--- config.mk ---
export PLATFORM = ihp-sg13g2
export DESIGN_NAME = fwd_hazard_unit
export DESIGN_NICKNAME = d
export VERILOG_FILES = /design/src/rtl/fwd_hazard_unit.sv
export SDC_FILE = /design/constraint.sdc
export NUM_CORES = 1
export LEC_CHECK = 0
export BUFFER_PORTS_ARGS = -buffer_cell sg13g2_buf_2
export CORE_UTILIZATION = 45
export CTS_CLUSTER_SIZE = 6
export DETAILED_ROUTE_END_ITERATION = 16
export GPL_TIMING_DRIVEN = 0
export PLACE_DENSITY = 0.74
export SYNTH_ARGS = -nofsm -noshare
export SYNTH_HDL_FRONTEND = slang
export SYNTH_SLANG_ARGS = --single-unit
--- constraint.sdc ---
create_clock -name clk -period 2.5 [get_ports clk]
set_input_delay 0.625 -clock clk [delete_from_list [all_inputs] [get_ports clk]]
set_output_delay 0.625 -clock clk [all_outputs]
set_load 0.01 [all_outputs]
--- src/rtl/fwd_hazard_unit.sv ---
// fwd_hazard_unit: forwarding and load-use hazard unit for a 5-stage pipeline.
// The unit keeps its own EX/MEM/WB destination-register tracking and produces
// per-read-port forwarding selects for the EX instruction. It also raises a
// one-cycle IF/ID stall for load-use pairs.
// Optional build macro: HAZ_STATS_EN adds a saturating stall-cycle counter on
// stall_cnt. Without it, stall_cnt is tied to zero.
module fwd_hazard_unit #(
    parameter int AW       = 5,
    parameter int NRP      = 2,
    parameter int ZERO_REG = 1
) (
    input  logic              clk,
    input  logic              rst,
    input  logic              id_valid,
    input  logic [NRP*AW-1:0] id_rs,
    input  logic [NRP-1:0]    id_rs_used,
    input  logic [AW-1:0]     id_rd,
    input  logic              id_wen,
    input  logic              id_is_load,
    input  logic              flush,
    output logic              stall,
    output logic [2*NRP-1:0]  fwd_sel,
    output logic [AW-1:0]     mem_rd,
    output logic [AW-1:0]     wb_rd,
    output logic              wb_wen,
    output logic [31:0]       stall_cnt
);

    localparam logic [AW-1:0] ZERO_ADDR = {AW{1'b0}};

    // EX stage tracking
    logic              ex_valid;
    logic [AW-1:0]     ex_rd;
    logic              ex_wen;
    logic              ex_is_load;
    logic [NRP*AW-1:0] ex_rs;
    logic [NRP-1:0]    ex_rs_used;

    // MEM stage tracking
    logic              mem_valid;
    logic [AW-1:0]     mem_rd_q;
    logic              mem_wen;
    logic              mem_is_load;

    // WB stage tracking
    logic              wb_valid;
    logic [AW-1:0]     wb_rd_q;
    logic              wb_wen_q;
    logic              wb_is_load;

    logic              ex_load;

    // A source address matches a stage only if that stage holds a real
    // instruction that writes the address. When ZERO_REG is set, address 0 is
    // hardwired and never matches.
    function automatic logic reg_match(
        input logic [AW-1:0] addr,
        input logic          stg_valid,
        input logic          stg_wen,
        input logic [AW-1:0] stg_rd
    );
        logic zero_blocked;
        zero_blocked = (ZERO_REG != 0) && (addr == ZERO_ADDR);
        return stg_valid && stg_wen && (addr == stg_rd) && !zero_blocked;
    endfunction

    // Load-use detection: ID reads a register that a load in EX will produce
    always_comb begin
        logic hazard;
        hazard = 1'b0;
        for (int p = 0; p < NRP; p++) begin
            if (id_rs_used[p] && reg_match(id_rs[p*AW +: AW], ex_valid, ex_wen, ex_rd)) begin
                hazard = 1'b1;
            end else begin
                hazard = hazard;
            end
        end
        if (id_valid && !flush && ex_is_load && hazard) begin
            stall = 1'b1;
        end else begin
            stall = 1'b0;
        end
    end

    // Forwarding selects per EX read port; MEM holds the newer value and wins
    always_comb begin
        fwd_sel = {(2*NRP){1'b0}};
        for (int p = 0; p < NRP; p++) begin
            if (!ex_rs_used[p]) begin
                fwd_sel[2*p +: 2] = 2'b00;
            end else if (reg_match(ex_rs[p*AW +: AW], mem_valid, mem_wen, mem_rd_q)) begin
                fwd_sel[2*p +: 2] = 2'b10;
            end else if (reg_match(ex_rs[p*AW +: AW], wb_valid, wb_wen_q, wb_rd_q)) begin
                fwd_sel[2*p +: 2] = 2'b01;
            end else begin
                fwd_sel[2*p +: 2] = 2'b00;
            end
        end
    end

    assign ex_load = id_valid && !stall && !flush;

    // Stage advance: back end always moves; EX takes ID or a bubble
    always_ff @(posedge clk or posedge rst) begin
        if (rst) begin
            ex_valid    <= 1'b0;
            ex_rd       <= ZERO_ADDR;
            ex_wen      <= 1'b0;
            ex_is_load  <= 1'b0;
            ex_rs       <= {(NRP*AW){1'b0}};
            ex_rs_used  <= {NRP{1'b0}};
            mem_valid   <= 1'b0;
            mem_rd_q    <= ZERO_ADDR;
            mem_wen     <= 1'b0;
            mem_is_load <= 1'b0;
            wb_valid    <= 1'b0;
            wb_rd_q     <= ZERO_ADDR;
            wb_wen_q    <= 1'b0;
            wb_is_load  <= 1'b0;
        end else begin
            wb_valid    <= mem_valid;
            wb_rd_q     <= mem_rd_q;
            wb_wen_q    <= mem_wen;
            wb_is_load  <= mem_is_load;
            mem_valid   <= ex_valid;
            mem_rd_q    <= ex_rd;
            mem_wen     <= ex_wen;
            mem_is_load <= ex_is_load;
            if (ex_load) begin
                ex_valid   <= 1'b1;
                ex_rd      <= id_rd;
                ex_wen     <= id_wen;
                ex_is_load <= id_is_load;
                ex_rs      <= id_rs;
                ex_rs_used <= id_rs_used;
            end else begin
                ex_valid   <= 1'b0;
                ex_rd      <= ZERO_ADDR;
                ex_wen     <= 1'b0;
                ex_is_load <= 1'b0;
                ex_rs      <= {(NRP*AW){1'b0}};
                ex_rs_used <= {NRP{1'b0}};
            end
        end
    end

    assign mem_rd = mem_rd_q;
    assign wb_rd  = wb_rd_q;
    assign wb_wen = wb_wen_q;

`ifdef HAZ_STATS_EN
    logic [31:0] stall_cnt_q;

    // Saturating count of cycles spent stalled
    always_ff @(posedge clk or posedge rst) begin
        if (rst) begin
            stall_cnt_q <= 32'd0;
        end else if (stall && (stall_cnt_q != 32'hFFFF_FFFF)) begin
            stall_cnt_q <= stall_cnt_q + 32'd1;
        end else begin
            stall_cnt_q <= stall_cnt_q;
        end
    end

    assign stall_cnt = stall_cnt_q;
`else
    assign stall_cnt = 32'd0;
`endif

endmodule

; ---- Yosys cells after proc, flatten, opt, wreduce, memory -nomap -nowiden
; Cells that the tools add are included.
[word_totals]
register_bits = 34
out_inout_bits = 48
[classes]
eq_ne = 6
mux = 15
n_reduce_logical = 32
[ops]
columns = op, n
row1 = 5-bit == test, 6
row2 = 1-bit logical AND, 22
row3 = 5-bit logical NOT, 4
row4 = 10-bit two-way mux, 1
row5 = 2-bit two-way mux, 5
row6 = 1-bit two-way mux, 8
row7 = 1-bit logical NOT, 6
row8 = 5-bit two-way mux, 1

; ---- Depth between registers and ports, before layout
[depth]
word_depth = 12
ltp_mapped = 6

; ---- Worst setup path before layout
; OpenSTA, ideal clock, no wires.
[synth_timing]
kind = input-to-output
start = in id_rs[8]
end = out stall
arrival_time_ns = 1.265
path_slack_ns = 0.610
path_stages = 6
path_buffers = 2
path_cell_list = xnor2_1 > nand4_1 > or4_1 > buf_8 > buf_8 > a21oi_1
[synth_via]
elab_chain_len = 7
elab_cells_between_ends = 9
[synth_rtl]
columns = item, line
row1 = from (decl), 15  ; input logic [NRP*AW-1:0] id_rs,
row2 = 5-bit == test or 5-bit logical NOT (tied branches), "64, 63"
row3 = 1-bit logical AND or 1-bit logical NOT (tied branches), 64  ; return stg_valid && stg_wen && (addr == stg_rd) && !zero_blocked;
row4 = 1-bit logical AND *, 64
row5 = 1-bit logical AND *, 72  ; if (id_rs_used[p] && reg_match(id_rs[p*AW +: AW], ex_valid, ex_wen, ex_rd)) begin
row6 = 1-bit two-way mux *, 72
row7 = 1-bit logical AND *, 78  ; if (id_valid && !flush && ex_is_load && hazard) begin
row8 = 1-bit two-way mux *, 78
row9 = to (decl), 21  ; output logic stall,
; Mark *: on every way between the ends. The rest lies on a longest branch, timed or not.

; ---- Final worst setup path
; Same ends and word-level chain as after synthesis.

==> flow_summary.rst <==
.. list-table::
   :header-rows: 1

   * - Metric
     - Value
   * - Cell type of the slowest stage on the worst timing path
     - or4_1
   * - Finished layout cell area
     - 3930 µm²
   * - Compound-cell area share of the yosys netlist
     - 1.22%
   * - Floorplan die height
     - 118 µm
   * - Leakage power
     - 186 nW
   * - Routed Wire Length
     - 5920 µm
   * - Core Footprint
     - 6550 µm²
   * - Cell count of the worst reg-to-reg path
     - 7
   * - Number of H-tree levels
     - 3
   * - Final setup violating endpoints
     - 0
   * - Chain of cells forming the critical path
     - buf_2 -> xnor2_1 -> nand4_1 -> or4_1 -> buf_8 -> buf_8 -> buf_1 -> a21oi_1 -> buf_2
   * - Average wire per cell in the routed design
     - 23.4 µm
   * - Power per standard cell area
     - 286 nW/µm²
   * - Post-route worst hold slack
     - 0.206 ns
   * - Count of clock tree sinks
     - 34
   * - Filler Cells Inserted
     - 344
   * - Site Rows
     - 21
   * - Result of the run
     - complete, no violations
   * - Effective utilization at floorplan
     - 47.5%
   * - Element type at the critical path end
     - output pin
   * - Total power after layout
     - 1.12 mW
   * - Critical Path AT
     - 1.58 ns
   * - Crit Path Max Fanout
     - 8
   * - Hold path depth
     - 0
   * - Achievable clock frequency
     - 453 MHz
   * - Distinct cells, synth
     - 20
   * - Pin count of the biggest net entering global routing
     - 9
   * - Slowest cell delay on critical path
     - 0.19 ns
   * - Via count of the first global-routing pass
     - 1326
   * - Clock Skews
     - 0.00256 ns
   * - Number of max-cap violations
     - 0
   * - Antenna violations before repair
     - 0
   * - Combined area of all synthesized cells
     - 3110 µm²
   * - Global route total overflow
     - 0
   * - Path category of the worst min-delay check
     - flip-flop to flip-flop
   * - TNS Setup
     - 0 ns
   * - Number of buffer cells added on primary ports
     - 38
   * - Setup repair after global routing missed its margin
     - false
   * - WP buf/inv
     - 5
   * - Worst-Margin Slew
     - 0.270 ns
   * - Peak supply drop
     - 2.12 mV
   * - Number of slew-limit violations in the final report
     - 0
   * - Post-synthesis sequential element count
     - 34
   * - HPWL reported at the end of detailed placement
     - 4910 µm
   * - Die Outline Area
     - 14000 µm²
   * - Reg2Reg Launch Point
     - ex_rd[2]$_DFF_PP0_
   * - Kind of cell with the highest combined delay on the critical path
     - buffers and inverters
   * - Number of ports placed on the die boundary
     - 71
   * - Area Overhead vs Synth
     - 26.3%
   * - DR iter-0 viols
     - 54
   * - Bufs on Longest Clock Path
     - 2
   * - Detailed-routing iteration count for the pre-antenna-repair pass
     - 4
   * - # diodes
     - 0
   * - Vias after detailed routing
     - 1250
   * - Mean area per synthesized cell
     - 19.8 µm²
   * - Count of cells resized by post-cts repair
     - 0
   * - Part of the Yosys area used for sequential elements
     - 53.5%
   * - # nets final
     - 272
   * - Clock tree from TritonCTS
     - built
   * - Number of clock buffers inserted by TritonCTS
     - 9
   * - Share of the synthesized netlist area taken by xor and xnor gates
     - 13.1%
   * - Total count of hold-check failures in the final report
     - 0
   * - Synthesized instance count
     - 157
   * - TAP cells
     - 0
   * - WP depth
     - 9
   * - Non-filler cells, final
     - 253
   * - Global-route wire length before repair
     - 8980 µm
   * - Count of warnings emitted by yosys
     - 1
   * - Final critical-path required period
     - 2.21 ns
   * - Simple logic cell fraction of the synthesized area
     - 19.3%
   * - # DRC
     - 0
   * - Share of cells above drive strength 1
     - 21.7%
   * - Final estimated routing congestion in global placement
     - 0.524
   * - Origin of the worst min-delay path
     - mem_valid$_DFF_PP0_
   * - Chip width
     - 118 µm
   * - Clock input transition at the sequential cells of the worst setup and hold paths
     - 0.04 ns
   * - Number of placed instances with taps included
     - 238
   * - Required time worst endpoint
     - 1.88 ns
   * - Dpl cell area
     - 3770 µm²
   * - Clock Latency Late Sink
     - 0.21 ns
   * - PnR worst setup slack
     - 0.291 ns
   * - Max-fanout violation count
     - 0
   * - Max_slew headroom
     - 89.2%
   * - Average via count per standard cell
     - 4.94
   * - Largest family of logic cells by synthesized area
     - simple AND/OR/NAND/NOR gates
   * - Post-route ant nets
     - 0
   * - Number of buffers inserted to repair setup after CTS
     - 0
   * - Fraction of the cycle the final worst path needs
     - 88.4%
   * - Total GRT Usage
     - 6.07%
   * - Number of buffers added to fix hold violations after cts
     - 0
   * - Critical Path Source Type
     - input pin
   * - Multiplexer share of the synthesized area
     - 0%
   * - Pre-CTS WS
     - 0.297 ns
   * - Category of the critical setup timing path
     - input pin to output pin
   * - Fraction of the core area covered by cells at the end of the flow
     - 60.0%
   * - Launching instance or port of the critical path
     - id_rs[8]
   * - CTS root buffer
     - buf_4
[where the power goes]
part           total, mW  internal [mW]  switching (mW)
Combinational     0.0896         0.0447          0.0449
Sequential         0.771          0.758          0.0130
Clock              0.264          0.139           0.125
Total               1.12          0.941           0.183
[synth_stat cells]
| library cell | n | area [µm²] |
|---|---|---|
| buf_1 | 34 | 247 |
| nor2b_1 | 3 | 27.2 |
| xnor2_1 | 24 | 348 |
| nor2_1 | 2 | 14.5 |
| and3_1 | 1 | 12.7 |
| or4_1 | 4 | 58.1 |
| and4_1 | 19 | 276 |
| nand2_1 | 1 | 7.26 |
| nand3_1 | 1 | 9.07 |
| nand4_1 | 8 | 87.1 |
| a21oi_2 | 2 | 29.0 |
| dfrbpq_1 | 34 | 1670 |
| a21oi_1 | 1 | 9.07 |
| nand2b_1 | 1 | 9.07 |
| nor4_1 | 6 | 65.3 |
| and2_1 | 4 | 36.3 |
| tielo | 1 | 7.26 |
| buf_8 | 6 | 142 |
| inv_1 | 1 | 5.44 |
| xor2_1 | 4 | 58.1 |
[registers in the layout, summed over array words and instances (netlist names)]
signal	flops
ex_rs	10
ex_rd	5
mem_rd	5
wb_rd	5
ex_rs_used	2
ex_is_load	1
ex_valid	1
ex_wen	1
mem_valid	1
mem_wen	1
wb_valid	1
wb_wen	1
[kinds of logic (layout without fill, tap and decap cells)]
family                    Yosys count  after routing
AOI/OAI and AO/OA                   3              3
xor gates and xnor gates           28             28
buffers and inverters              41            106
DFF                                34             34
other                               1             32
and+or+nand+nor                    50             50
[layout by cell type (no fill, tap or decap)]
cell and n:
inv_1 7, xnor2_1 24, nand4_1 8, buf_8 6, buf_1 46, nand2b_1 1
and2_1 4, xor2_1 4, dfrbpq_1 34, tielo 32, nand2_1 1, and4_1 19
and3_1 1, nand3_1 1, a21oi_2 2, a21oi_1 1, nor2b_1 3, buf_2 38
nor2_1 2, buf_4 9, nor4_1 6, or4_1 4
[final cells by class]
| cell class | instances | area (µm²) | share of cell area, % |
|---|---|---|---|
| plain buffers | 40 | 388 | 9.87 |
| clock buffers | 9 | 131 | 3.32 |
| clock inverters | 6 | 32.7 | 0.830 |
| inverters | 1 | 5.44 | 0.138 |
| multi-input cells | 81 | 1050 | 26.6 |
| flip-flops and latches | 34 | 1670 | 42.3 |
| tie cells | 32 | 232 | 5.90 |
| repair buffers | 50 | 432 | 11.0 |
[worst paths after layout]
check | to | slack (ns)
worst max-delay path | stall | 0.29
worst min-delay path | wb_valid$_DFF_PP0_ | 0.21
worst max register to register | ex_rs[7]$_DFF_PP0_ | 1.23
worst min register to register | wb_valid$_DFF_PP0_ | 0.21
max in group asynchronous | mem_rd[3]$_DFF_PP0_ | 1.29
min in group asynchronous | ex_rs[8]$_DFF_PP0_ | 0.76
[routing by layer]
metal   wire [µm]  vias to the layer above  GRT usage, %  share of wire [%]
Metal3       2800                       19          10.3                 47
Metal4         74                        0             0                1.3
Metal5          0                        -             0                  0
Metal2       3040                      525          14.5                 51
Metal1          -                      706             -                  -
Note: power is estimated with default switching activity, not from simulation.
